$ cat src/rtl/cpu_types_pkg.sv
// Shared CPU datapath types: word/register aliases, ALU opcodes, ALU source
// select and execute-stage multiplier states.
package cpu_types_pkg;

    typedef logic [31:0] word_t;
    typedef logic [4:0]  regbits_t;

    typedef enum logic [3:0] {
        ALU_SLL  = 4'd0,
        ALU_SRL  = 4'd1,
        ALU_ADD  = 4'd2,
        ALU_SUB  = 4'd3,
        ALU_AND  = 4'd4,
        ALU_OR   = 4'd5,
        ALU_XOR  = 4'd6,
        ALU_NOR  = 4'd7,
        ALU_SLT  = 4'd8,
        ALU_SLTU = 4'd9
    } aluop_t;

    // Encoding 3 is reserved and treated as ALUSRC_RT by the execute stage.
    typedef enum logic [1:0] {
        ALUSRC_RT    = 2'd0,
        ALUSRC_IMM   = 2'd1,
        ALUSRC_SHAMT = 2'd2
    } alusrc_t;

    typedef enum logic [1:0] {
        IDLE = 2'd0,
        RUN  = 2'd1,
        DONE = 2'd2
    } mulstate_t;

endpackage

$ cat src/rtl/alu_if.sv
// Operand/result bundle between a datapath stage and the shared ALU.
interface alu_if import cpu_types_pkg::*; #(
    parameter int unsigned WORD_W = 32
);
    logic [WORD_W-1:0] porta;
    logic [WORD_W-1:0] portb;
    aluop_t            aluop;
    logic [WORD_W-1:0] outport;
    logic              zero;

    modport alu  (input porta, portb, aluop, output outport, zero);
    modport user (output porta, portb, aluop, input outport, zero);
endinterface

$ cat src/rtl/execute_fwd_stage_if.sv
// Decode-to-execute bundle: ID/EX inputs, forwarding sources, latched outputs
// and the execute-stage stall request.
interface execute_fwd_stage_if import cpu_types_pkg::*; #(
    parameter int unsigned WORD_W  = 32,
    parameter int unsigned REG_AW  = 5,
    parameter int unsigned NUM_FWD = 2
);
    logic                      flush;
    logic                      exen;
    logic [WORD_W-1:0]         in_npc;
    logic [WORD_W-1:0]         in_rdat1;
    logic [WORD_W-1:0]         in_rdat2;
    logic [WORD_W-1:0]         in_imm;
    logic [WORD_W-1:0]         in_shamt;
    logic [REG_AW-1:0]         in_rs;
    logic [REG_AW-1:0]         in_rt;
    logic [REG_AW-1:0]         in_regdst;
    logic [1:0]                in_alusrc;
    aluop_t                    in_aluop;
    logic                      in_regwr, in_dren, in_dwen, in_halt, in_lui, in_mul;
    logic [NUM_FWD-1:0]        fwd_valid;
    logic [NUM_FWD*REG_AW-1:0] fwd_addr;
    logic [NUM_FWD*WORD_W-1:0] fwd_data;
    logic [WORD_W-1:0]         out_npc;
    logic [REG_AW-1:0]         out_regdst;
    logic                      out_regwr, out_dren, out_dwen, out_halt, out_lui;
    logic [WORD_W-1:0]         out_store;
    logic [WORD_W-1:0]         out_alu;
    logic                      out_zero;
    logic                      ex_busy;

    modport master (
        output flush, exen, in_npc, in_rdat1, in_rdat2, in_imm, in_shamt,
               in_rs, in_rt, in_regdst, in_alusrc, in_aluop,
               in_regwr, in_dren, in_dwen, in_halt, in_lui, in_mul,
               fwd_valid, fwd_addr, fwd_data,
        input  out_npc, out_regdst, out_regwr, out_dren, out_dwen, out_halt,
               out_lui, out_store, out_alu, out_zero, ex_busy
    );

    modport slave (
        input  flush, exen, in_npc, in_rdat1, in_rdat2, in_imm, in_shamt,
               in_rs, in_rt, in_regdst, in_alusrc, in_aluop,
               in_regwr, in_dren, in_dwen, in_halt, in_lui, in_mul,
               fwd_valid, fwd_addr, fwd_data,
        output out_npc, out_regdst, out_regwr, out_dren, out_dwen, out_halt,
               out_lui, out_store, out_alu, out_zero, ex_busy
    );
endinterface

$ cat src/rtl/alu.sv
// Combinational integer ALU; shifts move porta by the low bits of portb.
module alu import cpu_types_pkg::*; #(
    parameter int unsigned WORD_W = 32
) (
    alu_if.alu aif
);
    localparam int unsigned SHW = $clog2(WORD_W);

    logic [SHW-1:0] sh;

    always_comb begin
        sh          = aif.portb[SHW-1:0];
        aif.outport = '0;
        case (aif.aluop)
            ALU_SLL:  aif.outport = aif.porta << sh;
            ALU_SRL:  aif.outport = aif.porta >> sh;
            ALU_ADD:  aif.outport = aif.porta + aif.portb;
            ALU_SUB:  aif.outport = aif.porta - aif.portb;
            ALU_AND:  aif.outport = aif.porta & aif.portb;
            ALU_OR:   aif.outport = aif.porta | aif.portb;
            ALU_XOR:  aif.outport = aif.porta ^ aif.portb;
            ALU_NOR:  aif.outport = ~(aif.porta | aif.portb);
            ALU_SLT:  aif.outport = {{(WORD_W-1){1'b0}}, $signed(aif.porta) < $signed(aif.portb)};
            ALU_SLTU: aif.outport = {{(WORD_W-1){1'b0}}, aif.porta < aif.portb};
            default:  aif.outport = '0;
        endcase
    end

    assign aif.zero = (aif.outport == '0);

endmodule

$ cat src/rtl/ex_mul_iter.sv
// Radix-2 shift-add multiplier: one multiplier bit per cycle, WORD_W steps,
// low WORD_W bits of the product kept.
module ex_mul_iter #(
    parameter int unsigned WORD_W = 32
) (
    input  logic              CLK,
    input  logic              nRST,
    input  logic              clear,
    input  logic              start,
    input  logic [WORD_W-1:0] a,
    input  logic [WORD_W-1:0] b,
    output logic              busy,
    output logic              done,
    output logic [WORD_W-1:0] product
);
    localparam int unsigned CW = $clog2(WORD_W + 1);

    logic [WORD_W-1:0] mcand, mplier, acc;
    logic [CW-1:0]     cnt;

    always_ff @(posedge CLK or negedge nRST) begin
        if (!nRST) begin
            mcand  <= '0;
            mplier <= '0;
            acc    <= '0;
            cnt    <= '0;
        end else if (clear) begin
            mcand  <= '0;
            mplier <= '0;
            acc    <= '0;
            cnt    <= '0;
        end else if (start) begin
            mcand  <= a;
            mplier <= b;
            acc    <= '0;
            cnt    <= CW'(WORD_W);
        end else if (cnt != '0) begin
            if (mplier[0]) acc <= acc + mcand;
            mcand  <= mcand << 1;
            mplier <= mplier >> 1;
            cnt    <= cnt - CW'(1);
        end
    end

    assign busy    = (cnt != '0);
    // High during the final step, so the product is complete after this edge.
    assign done    = (cnt == CW'(1));
    assign product = acc;

endmodule

$ cat src/rtl/execute_fwd_stage.sv
// ID/EX register with NUM_FWD-source operand forwarding and ALU; defining
// EX_MUL_EN adds the stalling iterative multiplier (ex_busy tied 0 otherwise).
module execute_fwd_stage import cpu_types_pkg::*; #(
    parameter int unsigned WORD_W  = 32,
    parameter int unsigned REG_AW  = 5,
    parameter int unsigned NUM_FWD = 2
) (
    input logic                CLK,
    input logic                nRST,
    execute_fwd_stage_if.slave exif
);
    typedef struct packed {
        logic [WORD_W-1:0] npc;
        logic [WORD_W-1:0] rdat1;
        logic [WORD_W-1:0] rdat2;
        logic [WORD_W-1:0] imm;
        logic [WORD_W-1:0] shamt;
        logic [REG_AW-1:0] rs;
        logic [REG_AW-1:0] rt;
        logic [REG_AW-1:0] regdst;
        logic [1:0]        alusrc;
        aluop_t            aluop;
        logic              regwr, dren, dwen, halt, lui, mul;
    } idex_t;

    idex_t             q;
    logic              ex_busy;
    logic [WORD_W-1:0] opa, rt_fwd, opb, result;
    logic              hit_a, hit_b, result_zero;

    // All-zero state is the bubble, and aluop 0 is ALU_SLL.
    always_ff @(posedge CLK or negedge nRST) begin
        if (!nRST) begin
            q <= '0;
        end else if (exif.flush) begin
            q <= '0;
        end else if (exif.exen && !ex_busy) begin
            q <= '{npc: exif.in_npc, rdat1: exif.in_rdat1, rdat2: exif.in_rdat2,
                   imm: exif.in_imm, shamt: exif.in_shamt, rs: exif.in_rs,
                   rt: exif.in_rt, regdst: exif.in_regdst, alusrc: exif.in_alusrc,
                   aluop: exif.in_aluop, regwr: exif.in_regwr, dren: exif.in_dren,
                   dwen: exif.in_dwen, halt: exif.in_halt, lui: exif.in_lui,
                   mul: exif.in_mul};
        end
    end

    // Lowest-index matching source wins; register 0 is never forwarded.
    always_comb begin
        opa    = q.rdat1;
        rt_fwd = q.rdat2;
        hit_a  = 1'b0;
        hit_b  = 1'b0;
        for (int unsigned i = 0; i < NUM_FWD; i++) begin
            if (!hit_a && exif.fwd_valid[i] && (q.rs != '0) &&
                (exif.fwd_addr[i*REG_AW +: REG_AW] == q.rs)) begin
                opa   = exif.fwd_data[i*WORD_W +: WORD_W];
                hit_a = 1'b1;
            end
            if (!hit_b && exif.fwd_valid[i] && (q.rt != '0) &&
                (exif.fwd_addr[i*REG_AW +: REG_AW] == q.rt)) begin
                rt_fwd = exif.fwd_data[i*WORD_W +: WORD_W];
                hit_b  = 1'b1;
            end
        end
    end

    always_comb begin
        opb = rt_fwd;
        case (q.alusrc)
            ALUSRC_IMM:   opb = q.imm;
            ALUSRC_SHAMT: opb = q.shamt;
            default:      opb = rt_fwd;
        endcase
    end

    alu_if #(.WORD_W(WORD_W)) aluif ();

    assign aluif.porta = opa;
    assign aluif.portb = opb;
    assign aluif.aluop = q.aluop;

    alu #(.WORD_W(WORD_W)) u_alu (.aif(aluif));

`ifdef EX_MUL_EN
    mulstate_t         state, state_n;
    logic              mul_start, mul_busy, mul_done;
    logic [WORD_W-1:0] mul_prod;

    always_ff @(posedge CLK or negedge nRST) begin
        if (!nRST) state <= IDLE;
        else       state <= state_n;
    end

    // A latched mul in IDLE has not started yet: stall and launch it.
    always_comb begin
        state_n   = state;
        mul_start = 1'b0;
        ex_busy   = 1'b0;
        case (state)
            IDLE: begin
                if (q.mul) begin
                    ex_busy   = 1'b1;
                    mul_start = !exif.flush;
                    if (!exif.flush) state_n = RUN;
                end
            end
            RUN: begin
                ex_busy = 1'b1;
                if (exif.flush)                 state_n = IDLE;
                else if (mul_done || !mul_busy) state_n = DONE;
            end
            DONE: begin
                if (exif.flush || exif.exen) state_n = IDLE;
            end
            default: state_n = IDLE;
        endcase
    end

    ex_mul_iter #(.WORD_W(WORD_W)) u_mul (
        .CLK     (CLK),
        .nRST    (nRST),
        .clear   (exif.flush),
        .start   (mul_start),
        .a       (opa),
        .b       (opb),
        .busy    (mul_busy),
        .done    (mul_done),
        .product (mul_prod)
    );

    assign result      = q.mul ? mul_prod : aluif.outport;
    assign result_zero = q.mul ? (mul_prod == '0) : aluif.zero;
`else
    logic mul_unused;

    assign mul_unused  = q.mul;
    assign ex_busy     = 1'b0;
    assign result      = aluif.outport;
    assign result_zero = aluif.zero;
`endif

    assign exif.out_npc    = q.npc;
    assign exif.out_regdst = q.regdst;
    assign exif.out_regwr  = q.regwr;
    assign exif.out_dren   = q.dren;
    assign exif.out_dwen   = q.dwen;
    assign exif.out_halt   = q.halt;
    assign exif.out_lui    = q.lui;
    assign exif.out_store  = rt_fwd;
    assign exif.out_alu    = result;
    assign exif.out_zero   = result_zero;
    assign exif.ex_busy    = ex_busy;

endmodule
$ cat src/flat_wrapper.sv
// flat-port wrapper written by rule: the top's interface ports become plain ports
module execute_fwd_stage_flat import cpu_types_pkg::*;
#(
    parameter int unsigned WORD_W  = 32,
    parameter int unsigned REG_AW  = 5,
    parameter int unsigned NUM_FWD = 2
)
  (CLK, nRST, exif_flush, exif_exen, exif_in_npc, exif_in_rdat1, exif_in_rdat2, exif_in_imm, exif_in_shamt, exif_in_rs, exif_in_rt, exif_in_regdst, exif_in_alusrc, exif_in_aluop, exif_in_regwr, exif_in_dren, exif_in_dwen, exif_in_halt, exif_in_lui, exif_in_mul, exif_fwd_valid, exif_fwd_addr, exif_fwd_data, exif_out_npc, exif_out_regdst, exif_out_regwr, exif_out_dren, exif_out_dwen, exif_out_halt, exif_out_lui, exif_out_store, exif_out_alu, exif_out_zero, exif_ex_busy);
  execute_fwd_stage_if #(.WORD_W(WORD_W), .REG_AW(REG_AW), .NUM_FWD(NUM_FWD)) exif_i ();
  input logic CLK;
  input logic nRST;
  input wire logic [$bits(exif_i.flush)-1:0] exif_flush;
  input wire logic [$bits(exif_i.exen)-1:0] exif_exen;
  input wire logic [$bits(exif_i.in_npc)-1:0] exif_in_npc;
  input wire logic [$bits(exif_i.in_rdat1)-1:0] exif_in_rdat1;
  input wire logic [$bits(exif_i.in_rdat2)-1:0] exif_in_rdat2;
  input wire logic [$bits(exif_i.in_imm)-1:0] exif_in_imm;
  input wire logic [$bits(exif_i.in_shamt)-1:0] exif_in_shamt;
  input wire logic [$bits(exif_i.in_rs)-1:0] exif_in_rs;
  input wire logic [$bits(exif_i.in_rt)-1:0] exif_in_rt;
  input wire logic [$bits(exif_i.in_regdst)-1:0] exif_in_regdst;
  input wire logic [$bits(exif_i.in_alusrc)-1:0] exif_in_alusrc;
  input wire logic [$bits(exif_i.in_aluop)-1:0] exif_in_aluop;
  input wire logic [$bits(exif_i.in_regwr)-1:0] exif_in_regwr;
  input wire logic [$bits(exif_i.in_dren)-1:0] exif_in_dren;
  input wire logic [$bits(exif_i.in_dwen)-1:0] exif_in_dwen;
  input wire logic [$bits(exif_i.in_halt)-1:0] exif_in_halt;
  input wire logic [$bits(exif_i.in_lui)-1:0] exif_in_lui;
  input wire logic [$bits(exif_i.in_mul)-1:0] exif_in_mul;
  input wire logic [$bits(exif_i.fwd_valid)-1:0] exif_fwd_valid;
  input wire logic [$bits(exif_i.fwd_addr)-1:0] exif_fwd_addr;
  input wire logic [$bits(exif_i.fwd_data)-1:0] exif_fwd_data;
  output wire logic [$bits(exif_i.out_npc)-1:0] exif_out_npc;
  output wire logic [$bits(exif_i.out_regdst)-1:0] exif_out_regdst;
  output wire logic [$bits(exif_i.out_regwr)-1:0] exif_out_regwr;
  output wire logic [$bits(exif_i.out_dren)-1:0] exif_out_dren;
  output wire logic [$bits(exif_i.out_dwen)-1:0] exif_out_dwen;
  output wire logic [$bits(exif_i.out_halt)-1:0] exif_out_halt;
  output wire logic [$bits(exif_i.out_lui)-1:0] exif_out_lui;
  output wire logic [$bits(exif_i.out_store)-1:0] exif_out_store;
  output wire logic [$bits(exif_i.out_alu)-1:0] exif_out_alu;
  output wire logic [$bits(exif_i.out_zero)-1:0] exif_out_zero;
  output wire logic [$bits(exif_i.ex_busy)-1:0] exif_ex_busy;
  assign exif_i.flush = exif_flush;
  assign exif_i.exen = exif_exen;
  assign exif_i.in_npc = exif_in_npc;
  assign exif_i.in_rdat1 = exif_in_rdat1;
  assign exif_i.in_rdat2 = exif_in_rdat2;
  assign exif_i.in_imm = exif_in_imm;
  assign exif_i.in_shamt = exif_in_shamt;
  assign exif_i.in_rs = exif_in_rs;
  assign exif_i.in_rt = exif_in_rt;
  assign exif_i.in_regdst = exif_in_regdst;
  assign exif_i.in_alusrc = exif_in_alusrc;
  assign exif_i.in_aluop = exif_in_aluop;
  assign exif_i.in_regwr = exif_in_regwr;
  assign exif_i.in_dren = exif_in_dren;
  assign exif_i.in_dwen = exif_in_dwen;
  assign exif_i.in_halt = exif_in_halt;
  assign exif_i.in_lui = exif_in_lui;
  assign exif_i.in_mul = exif_in_mul;
  assign exif_i.fwd_valid = exif_fwd_valid;
  assign exif_i.fwd_addr = exif_fwd_addr;
  assign exif_i.fwd_data = exif_fwd_data;
  assign exif_out_npc = exif_i.out_npc;
  assign exif_out_regdst = exif_i.out_regdst;
  assign exif_out_regwr = exif_i.out_regwr;
  assign exif_out_dren = exif_i.out_dren;
  assign exif_out_dwen = exif_i.out_dwen;
  assign exif_out_halt = exif_i.out_halt;
  assign exif_out_lui = exif_i.out_lui;
  assign exif_out_store = exif_i.out_store;
  assign exif_out_alu = exif_i.out_alu;
  assign exif_out_zero = exif_i.out_zero;
  assign exif_ex_busy = exif_i.ex_busy;
  execute_fwd_stage #(.WORD_W(WORD_W), .REG_AW(REG_AW), .NUM_FWD(NUM_FWD)) u_core (.CLK(CLK), .nRST(nRST), .exif(exif_i));
endmodule
$ cat config.mk
export PLATFORM = asap7
export DESIGN_NAME = execute_fwd_stage_flat
export DESIGN_NICKNAME = d
export VERILOG_FILES = /design/src/rtl/cpu_types_pkg.sv /design/src/rtl/alu_if.sv /design/src/rtl/execute_fwd_stage_if.sv /design/src/rtl/alu.sv /design/src/rtl/ex_mul_iter.sv /design/src/rtl/execute_fwd_stage.sv /design/src/flat_wrapper.sv
export SDC_FILE = /design/constraint.sdc
export NUM_CORES = 1
export LEC_CHECK = 0
export BUFFER_PORTS_ARGS = -buffer_cell BUFx2_ASAP7_75t_R
export CORE_UTILIZATION = 40
export CORNER = BC
export DETAILED_ROUTE_END_ITERATION = 6
export GPL_ROUTABILITY_DRIVEN = 0
export PLACE_DENSITY_LB_ADDON = 0.1
export SLEW_MARGIN = 20
export SYNTH_ARGS = -nofsm -noshare
export SYNTH_HDL_FRONTEND = slang
export SYNTH_SLANG_ARGS = --single-unit
$ cat constraint.sdc
# times in ps, capacitances in fF
create_clock -name CLK -period 750 [get_ports CLK]
set_input_delay 37.5 -clock CLK [delete_from_list [all_inputs] [get_ports CLK]]
set_output_delay 37.5 -clock CLK [all_outputs]
set_load 5 [all_outputs]
==> results of run 1 <==
-- logic make-up after synthesis --
| logic type | share of synthesized area [%] |
|---|---|
| compound gates | 32.33 |
| xor+xnor | 3.255 |
| fa+ha+maj | 2.120 |
| buf+inv | 8.666 |
| flops | 19.46 |
| other cells | 0.02414 |
| simple gates | 34.15 |
-- cell usage in the layout (no fill, tap or decap), drive strengths merged, types with 30 or more instances in the layout --
| master | synthesis | final |
|---|---|---|
| DFFASRHQN | 186 | 186 |
| OAI21 | 73 | 73 |
| OR3 | 253 | 253 |
| AO21 | 144 | 144 |
| AO221 | 60 | 60 |
| OA211 | 73 | 73 |
| OA22 | 30 | 30 |
| AND3 | 152 | 152 |
| MAJ | 57 | 57 |
| NOR2 | 236 | 236 |
| OR2 | 73 | 73 |
| AND2 | 121 | 121 |
| NAND2 | 308 | 308 |
| INV | 212 | 218 |
| OA31 | 65 | 65 |
| XNOR2 | 60 | 60 |
| OA21 | 338 | 338 |
| AOI21 | 46 | 46 |
| OR4 | 65 | 65 |
| TIEHI | 1 | 186 |
| BUF | 280 | 855 |
| NOR3 | 62 | 62 |
-- worst max-delay path, cell delays in order (launching register included) --
cell,delay (ps)
DFFASRHQNx1,54
AND5x1,29
OR5x2,49
BUFx16f,21
OR3x1,23
AO221x2,31
AND2x4,18
BUFx8,22
OA211x2,81
OR4x1,28
OA21x2,15
AND2x2,17
OR4x2,34
OR5x1,34
OR4x1,29
OR4x1,31
NOR3x1,11
AND5x1,32
AND5x2,29
BUFx3,17
-- layer usage --
metal	global-route usage [%]	vias to the layer above	wire length [um]
M1	-	12300	-
M2	33.57	19390	4770
M5	3.764	4	519
M7	0	-	0
M3	30.04	2895	6467
M6	0	0	4
M4	6.071	387	1765
-- state kept, by name, summed over array words and instances, names as in the netlist --
register	cells
u_core.exif.out_lui	1
u_core.exif.out_halt	1
u_core.exif.out_regdst	5
u_core.exif.out_npc	32
u_core.exif.out_dwen	1
u_core.exif.out_dren	1
u_core.q	140
u_core.aluif.aluop	4
u_core.exif.out_regwr	1
-- synthesized netlist by cell type (26+ instances only) --
cell type,n,area share [%]
OA22x2,30,1.2
OR4x1,64,1.8
INVx1,211,2.5
BUFx2,231,4.6
NOR3x1,62,2.7
AO21x1,143,3.5
AND3x1,149,3.6
AO32x1,26,0.84
OA21x2,338,9.5
AOI21x1,46,1.5
AO31x2,29,1.9
DFFASRHQNx1,186,19
OAI21x1,73,2.3
OA31x2,65,3.9
BUFx3,28,0.68
MAJx2,57,2.1
OA211x2,73,2.3
AND4x1,27,0.76
OR2x2,73,1.8
AND2x2,118,2.8
AO221x1,59,2.4
XNOR2x2,54,2.4
OR3x1,253,6.1
NOR2x1,235,5.7
NAND2x1,306,7.4
-- per-stage QoR --
stage | TNS [ps] | cell area (sq um) | setup WS [ps] | total power [W] | std cells
floorplan | 0 | 370.5 | 107.7 | 0.001050 | 3270
global placement | 0 | 389.9 | 48.39 | 0.001224 | 3701
detailed placement | 0 | 389.9 | 46.45 | 0.001228 | 3701
CTS | 0 | 421.9 | 0.2680 | 0.001700 | 4043
global route | -19.94 | 431.4 | -19.94 | 0.001776 | 4135
finish | -37.74 | 431.4 | -37.74 | 0.001732 | 4135
-- how the worst min path moves through the flow --
stage,startpoint,endpoint,slack [ps]
detailed placement,u_core.q[88],u_core.q[88],50
global placement,u_core.q[87],u_core.q[87],50
floorplan,nRST,u_core.aluif.aluop[0],21
global route,exif_in_shamt[3],u_core.q[30],0.01
CTS,exif_in_shamt[7],u_core.q[34],0.02
finish,exif_in_shamt[21],u_core.q[48],2
-- what timing repair did --
item	CTS	global route
hold buffers	287	44
endpoints found under the setup margin	1	1
gates cloned	0	2
gates resized for setup	17	37
pin swaps	5	24
setup buffers	23	43
hold endpoints to repair	196	42
-- cell type report --
class	instances	area, sq um	share of cell area (%)
clock inverter	12	2.566	0.5949
tie	187	8.179	1.896
timing repair buffer	835	65.41	15.16
clock buffer	20	5.949	1.379
sequential	186	70.51	16.35
multi-input combinational	2405	261.3	60.59
tap	278	8.106	1.879
inverter	212	9.302	2.156
-- power groups by stage --
stage | logic [W] | registers [W] | clock network [W]
floorplan | 0.000766 | 0.000284 | 0
global placement | 0.000935 | 0.000289 | 0
detailed placement | 0.000939 | 0.000289 | 0
CTS | 0.000980 | 0.000284 | 0.000436
global route | 0.00104 | 0.000284 | 0.000448
finish | 0.00102 | 0.000284 | 0.000430
==> metrics.yaml, run 1 <==
ys_ff_latch: 186
synthArstFlopShare_pct: 100.0
nets: 4112
intPower_w: 0.0009735
clock_skew_ps: 0
syn_avg_cell_area_sq_um: 0.1175
cts_sinks: 186
drc: 0
fin_ws_ps: -37.74
cp-startpoint: "u_core.q[21]"
arrival_ps: 750
cp-start-kind: "flip-flop"
grt_max_degree: 128
end_kind: "output pin"
maxSlewHeadroom_pct: 4.400
seq_area_frac_synth_pct: 19.46
reg2reg_depth: 2
synth_cell_types: 55
violations: "setup timing"
syn2layout_area_growth_pct: 19.02
r2r-end: "u_core.aluif.aluop[1]"
clk_latency_ps: 67
antenna_left: 0
clockRootBuffer: "BUFx8"
pin_count: 375
min_period_ps: 787.7
power_density_nw_per_um2: 4014
syn_inst: 3085
post-route-util_pct: 47.94
h-tree-depth: 4
finalMaxSlewViolations: 0
wl_per_cell_um: 3.271
r2r-start: "u_core.aluif.aluop[1]"
peakVddDrop_mv: 2.389
worstPathRequired_ps: 713
coreArea_sq_um: 899.8
initialDrtViolationCount: 771
hold_slack_ps: 2.159
max-clock-path-buffers: 2
min_path_type: "primary input to flip-flop"
fmax_mhz: 1269
status: "complete, but fails checks"
n_antenna_cell: 0
maxCapViolCount: 0
num_vias: 34970
fin_crit_sh_pct: 105.0
drive_above_1_share_pct: 46.07
die_area_sq_um: 1030
rows: 111
place_hpwl_um: 10590
holdPathStages: 5
cp-endpoint: "exif_out_zero"
drt-total-wl_um: 13530
n_fill_cell: 4947
synth_ff_type: "DFFASRHQNx1"
track_usage_pct: 15.02
synth_area_sq_um: 362.4
grt_pass1_wl_um: 18880
clkTransAtPathRegs_ps: 13
tightest_slew_ps: 305.9
seqPwrFrac_pct: 16.4
path_class: "flip-flop to output pin"
io_buffers: 372
final-setup-viol-count: 1
hold_viol_final: 0
gr-total-overflow: 0
p_sw_w: 0.0007578
r2r_setup_slack_ps: 617
die_y_um: 32.10
grt_pass1_vias: 30200
synth-warning-count: 1
p_leak_nw: 271.3
cts_tree: "done"
die_w_um: 32.10
drt-pass1-iter-count: 7
worst-path-max-fanout: 79
combPwrFrac_pct: 58.8
viasPerCell: 8.458
cts_buffers: 17
start_util_pct: 40.28
swShare_pct: 43.76
power.share.clock_pct: 24.8
No activity file was read; power rests on OpenSTA's default activity.
==> inputs of run 2 (changes only) <==
==> constraint.sdc (replaced) <==
# times in ps, capacitances in fF
create_clock -name CLK -period 750 [get_ports CLK]
set_input_delay 37.5 -clock CLK [delete_from_list [all_inputs] [get_ports CLK]]
set_output_delay 37.5 -clock CLK [all_outputs]
set_load 2 [all_outputs]
==> run 2 against run 1 <==
The run ends with hold timing, setup timing unresolved. Utilization is 0.15 points lower. Clock power hardly changed. Sequential power hardly changed. Die area stayed put. Critical path depth stayed put. Sequential share of layout area is 0.052 points higher. Wire length is 0.66% higher. Via count is 0.67% lower. Register-to-register slack worse by 14 ps. Hold slack worse by 2.2 ps. Largest cell class unchanged.
==> metrics.yaml, run 2 (synthesis gave the netlist of run 1 again) <==
max-clock-path-buffers: 2  # unchanged
grt_pass1_wl_um: 18760  # -0.63%
clk_latency_ps: 70  # +3 ps
coreArea_sq_um: 899.8  # unchanged
worst-path-max-fanout: 79  # unchanged
largest_register_ffs: 140  # unchanged
path_class: "flip-flop to output pin"
hold_viol_final: 1  # +1
gr-total-overflow: 0  # unchanged
cp-start-kind: "flip-flop"
cts_tree: "done"
p_leak_nw: 270.8  # -0.20%
io_buffers: 372  # unchanged
n_antenna_cell: 0  # unchanged
peakVddDrop_mv: 2.464  # +3.1%
clock_skew_ps: 0  # unchanged
drive_above_1_share_pct: 45.78  # -0.30 points
drt-total-wl_um: 13620  # +0.66%
maxCapViolCount: 0  # unchanged
clkTransAtPathRegs_ps: 15  # +3 ps
maxSlewHeadroom_pct: 8.647  # +4.2 points
place_hpwl_um: 10590  # about the same
top_register: "u_core.q"
num_vias: 34740  # -0.67%
h-tree-depth: 4  # unchanged
final_cell_mix: "662 x BUFx2, 338 x OA21x2, 304 x NAND2x1"
grt_util_m4_pct: 5.316  # -0.76 points
die_area_sq_um: 1030  # unchanged
initialDrtViolationCount: 1118  # +45%
die_y_um: 32.10  # unchanged
violations: "hold timing, setup timing"
tightest_slew_ps: 292.3  # -13.59 ps
track_usage_pct: 14.98  # -0.037 points
start_util_pct: 40.28  # unchanged
final-setup-viol-count: 1  # unchanged
clockRootBuffer: "BUFx8"
pin_count: 375  # unchanged
place_area_sq_um: 389.7  # about the same
min_path_type: "primary input to flip-flop"
end_kind: "output pin"
arrival_ps: 713  # -38 ps
cts_sinks: 186  # unchanged
fin_ws_ps: -0.003608  # +37.73 ps
final_common_cell: "BUFx2"
use_m2_pct: 34.16  # +0.60 points
viasPerCell: 8.444  # -0.16%
fmax_mhz: 1333  # +5.0%
antenna_left: 0  # unchanged
busiest_layer: "M2"
hold_slack_ps: -0.08028  # -2.239 ps
nets: 4091  # -0.51%
worstPathRequired_ps: 713  # about the same
finalMaxSlewViolations: 0  # unchanged
syn2layout_area_growth_pct: 18.65
status: "complete, but fails checks"
min_period_ps: 750.0  # -37.73 ps
grt_pass1_vias: 29490  # -2.4%
post-route-cell-area_sq_um: 430.0  # -0.31%
drc: 0  # unchanged
die_w_um: 32.10  # unchanged
use_m3_pct: 30.11  # +0.068 points
power_density_nw_per_um2: 3970  # -1.1%
cts_buffers: 17  # unchanged
fin_crit_sh_pct: 100.0  # -5.0 points
wl_per_cell_um: 3.309  # +1.2%
drt-pass1-iter-count: 5  # -2
rows: 111  # unchanged
grt_max_degree: 119  # -7.0%
tns_ps: -0.003608  # +37.73 ps
run 2: worst max-delay path: stages, from the launching register on:
cell and delay (ps):
DFFASRHQNx1 54, AND5x1 30, OR5x2 42, BUFx6f 18, OR3x1 23, AO221x2 31, AND2x4 19, BUFx8 22
OA211x2 71, OR4x1 27, OA21x2 15, AND2x2 17, OR4x2 35, OR5x1 32, OR4x1 30, OR4x1 30
NOR3x1 11, AND5x1 32, AND5x2 29, BUFx2 15
run 2: routing by layer:
metal / routed length (um) / share of wire, %
M2: 4785 / 35
M3: 6515 / 48
M4: 1783 / 13
M5: 524 / 3.8
M6: 8 / 0.059
M7: 0 / 0
run 2: final timing paths:
kind	from	to	slack, ps	cells past startpoint
max	u_core.q[19]	exif_out_zero	-0.004	19
min	exif_flush	u_core.exif.out_npc[28]	-0.08	2
max reg2reg	u_core.q[10]	u_core.q[10]	603	3
min reg2reg	u_core.q[88]	u_core.q[88]	51	2
max in group asynchronous	nRST	u_core.q[38]	628	5
min in group asynchronous	nRST	u_core.exif.out_npc[21]	6	4
run 2: repair_timing:
action | 4_1_cts | 5_1_grt
pin swaps | 9 | 34
hold buffers | 228 | 65
gates resized for setup | 23 | 44
gates cloned | 1 | 5
setup buffers | 14 | 68
setup endpoints to repair | 1 | 1
hold endpoints to repair | 194 | 66
run 2: final cells by class:
cell class | count | area (sq um)
fill | 4902 | 469.8
multi-input combinational | 2408 | 261.7
sequential | 186 | 70.51
timing repair buffer | 811 | 63.80
inverter | 212 | 9.287
tie | 187 | 8.179
tap | 278 | 8.106
clock buffer | 21 | 6.182
clock inverter | 11 | 2.202
run 2: through the flow:
| stage | setup WS (ps) | power, W | instances | hold slack (ps) | utilization (%) |
|---|---|---|---|---|---|
| floorplan | 121.6 | 0.001018 | 3270 | 20.60 | - |
| CTS | 0.2995 | 0.001658 | 3974 | 0.03087 | 46.29 |
| detailed placement | 39.20 | 0.001194 | 3699 | 50.12 | 43.31 |
| finish | -0.003608 | 0.001707 | 4114 | -0.08028 | 47.79 |
| global route | -5.038 | 0.001748 | 4114 | 0.02385 | 47.79 |
| global placement | 45.76 | 0.001191 | 3699 | 49.69 | 43.31 |
run 2: power breakdown:
| part | internal, W | leakage, nW | switching (W) | total, W |
|---|---|---|---|---|
| Sequential | 0.000267 | 19.8 | 0.0000169 | 0.000284 |
| Combinational | 0.000460 | 244 | 0.000529 | 0.000989 |
| Clock | 0.000255 | 7.13 | 0.000179 | 0.000433 |
==> inputs of run 3 (changes only) <==
Settings changed: CORE_ASPECT_RATIO set to 0.75, CORE_UTILIZATION 40 to 45, RECOVER_POWER set to 25.
==> run 3 against run 2 <==
The run ends with capacitance limit, slew limit unresolved. Sequential power about the same. Hold slack better by 1.4 ps. Clock skew stayed put. Utilization up 5.1 points. Global-route usage up 1.8 points. Power decreased by 1.9%. Via count increased by 0.46%. Sequential share of layout area up 0.36 points. Cell count down 3.3%. Combinational power down 1%. Non-clock buffer count decreased by 82. Design area fell by 2.1%. Critical endpoint unchanged.
==> metrics.yaml, run 3 (synthesis gave the netlist of run 1 again) <==
status: "complete, but fails checks"
violations: "capacitance limit, slew limit"
tns_ps: 0  # +0.003608 ps
min_period_ps: 746.0  # -4.040 ps
cts_tree: "done"
clockRootBuffer: "BUFx8"
coreArea_sq_um: 795.2  # -12%
path_class: "flip-flop to output pin"
finalNonFillerCells: 3977  # -3.3%
worstPathRequired_ps: 713  # about the same
fin_crit_sh_pct: 99.46  # -0.54 points
max-clock-path-buffers: 2  # unchanged
post-route-util_pct: 52.91  # +5.1 points
viasPerCell: 8.775  # +3.9%
rows: 90  # -19%
final_common_cell: "BUFx2"
pin_count: 375  # unchanged
cp-startpoint: "u_core.q[21]"
min_path_type: "primary input to flip-flop"
antenna_left: 0  # unchanged
maxCapViolCount: 1  # +1
peakVddDrop_mv: 2.183  # -11%
grt_max_degree: 175  # +47%
top_register: "u_core.q"
initialDrtViolationCount: 1071  # -4.2%
fmax_mhz: 1341  # +0.54%
cp-endpoint: "exif_out_zero"
drive_above_1_share_pct: 44.49  # -1.3 points
track_usage_pct: 16.81  # +1.8 points
finalMaxSlewViolations: 160  # +160
start_util_pct: 45.58  # +5.3 points
rsz0062_at_grt: "yes"
clk_latency_ps: 70  # about the same
die_y_um: 26.58  # -17%
io_buffers: 372  # unchanged
drt-pass1-iter-count: 4  # -1
h-tree-depth: 4  # unchanged
wl_per_cell_um: 3.389  # +2.4%
hold_viol_final: 0  # -1
reg2reg_depth: 2  # -1
place_inst: 3648  # -1.4%
n_antenna_cell: 0  # unchanged
die_w_um: 34.77  # +8.3%
power_density_nw_per_um2: 3979  # +0.23%
p_leak_nw: 265.7  # -1.9%
clkTransAtPathRegs_ps: 13  # -2 ps
place_hpwl_um: 10490  # -0.95%
cts_sinks: 186  # unchanged
final-setup-viol-count: 0  # -1
gr-total-overflow: 0  # unchanged
grt_pass1_wl_um: 18730  # -0.13%
drt-total-wl_um: 13480  # -1.0%
clock_skew_ps: 0  # unchanged
end_kind: "output pin"
cts_buffers: 17  # unchanged
r2r_setup_slack_ps: 618  # +14 ps
r2r-start: "u_core.aluif.aluop[1]"
worst-path-max-fanout: 79  # unchanged
drc: 0  # unchanged
syn2layout_area_growth_pct: 16.10
arrival_ps: 708  # -4 ps
maxSlewHeadroom_pct: -18.77  # -27 points
largest_register_ffs: 140  # unchanged
r2r-end: "u_core.aluif.aluop[1]"
cp-start-kind: "flip-flop"
num_vias: 34900  # +0.46%
final_cell_mix: "597 x BUFx2, 338 x OA21x2, 304 x NAND2x1"
grt_pass1_vias: 29620  # +0.45%
nets: 4006  # -2.1%
die_area_sq_um: 924.1  # -10%
tightest_slew_ps: 380.1  # +87.72 ps
run 3: cell types whose count changed in the layout (fill, tap and decap cells not counted), moves of 3 or more:
cell / change
BUFx12: -3
BUFx2: -65
BUFx3: -12
BUFx4f: -5
run 3: cell type report:
cell class,count,area (sq um)
clock buffer,21,6.007
timing repair buffer,729,57.66
multi-input combinational,2405,261.1
fill,4355,374.4
clock inverter,11,1.414
sequential,186,70.51
tap,226,6.590
tie,187,8.179
inverter,212,9.287
run 3: worst max-delay path, cell delays in order (launching register included):
cell	delay, ps
DFFASRHQNx1	51
BUFx3	20
XNOR2x1	13
OR5x2	50
BUFx6f	22
OR3x1	23
AO221x1	26
AND2x4	18
BUFx8	24
OA211x2	69
OR4x1	27
OA21x2	15
AND2x2	16
OR4x2	34
OR5x1	35
OR4x1	31
OR4x1	29
NOR3x1	13
AND5x1	31
AND5x2	24
BUFx3	14
run 3: stage by stage:
stage	hold WS (ps)	total power (W)	setup WS, ps	cell area, sq um
after floorplan	20.60	0.001018	121.6	370.5
after global placement	50.07	0.001193	64.87	388.8
after detailed placement	50.21	0.001196	60.32	388.8
after CTS	0.03662	0.001638	0.6803	413.2
after global routing	1.738	0.001713	-5.797	420.8
final	1.315	0.001674	4.036	420.8
run 3: metal layers:
metal	routed length (um)	part of all wire (%)	GRT usage [%]	vias to the layer above
M3	5768	43	29.54	3494
M1	-	-	-	12080
M5	468	3.5	3.810	24
M7	0	0	0	-
M2	4738	35	39.95	18880
M6	17	0.13	0.09472	4
M4	2483	18	9.685	418
run 3: power breakdown:
part | internal, W | switching [W]
clock network | 0.000241 | 0.000171
logic | 0.000450 | 0.000528
registers | 0.000268 | 0.0000159
total | 0.000959 | 0.000715
run 3: worst min-delay path by stage:
| stage | start | end | slack (ps) | cells after the start |
|---|---|---|---|---|
| after floorplan | nRST | u_core.aluif.aluop[0] | 21 | 0 |
| after global placement | u_core.q[87] | u_core.q[87] | 50 | 2 |
| after detailed placement | u_core.q[85] | u_core.q[85] | 50 | 2 |
| after CTS | exif_in_npc[4] | u_core.exif.out_npc[4] | 0.04 | 5 |
| after global routing | exif_in_imm[0] | u_core.q[59] | 2 | 4 |
| final | exif_flush | u_core.exif.out_npc[4] | 1 | 2 |
run 3: timing repair:
item / 4_1_cts / 5_1_grt
setup endpoints to repair: 1 / 1
resized for setup: 26 / 19
hold buffers: 197 / 25
hold endpoints to repair: 159 / 25
cloned: 0 / 3
setup buffers: 20 / 49
pin swaps: 12 / 32
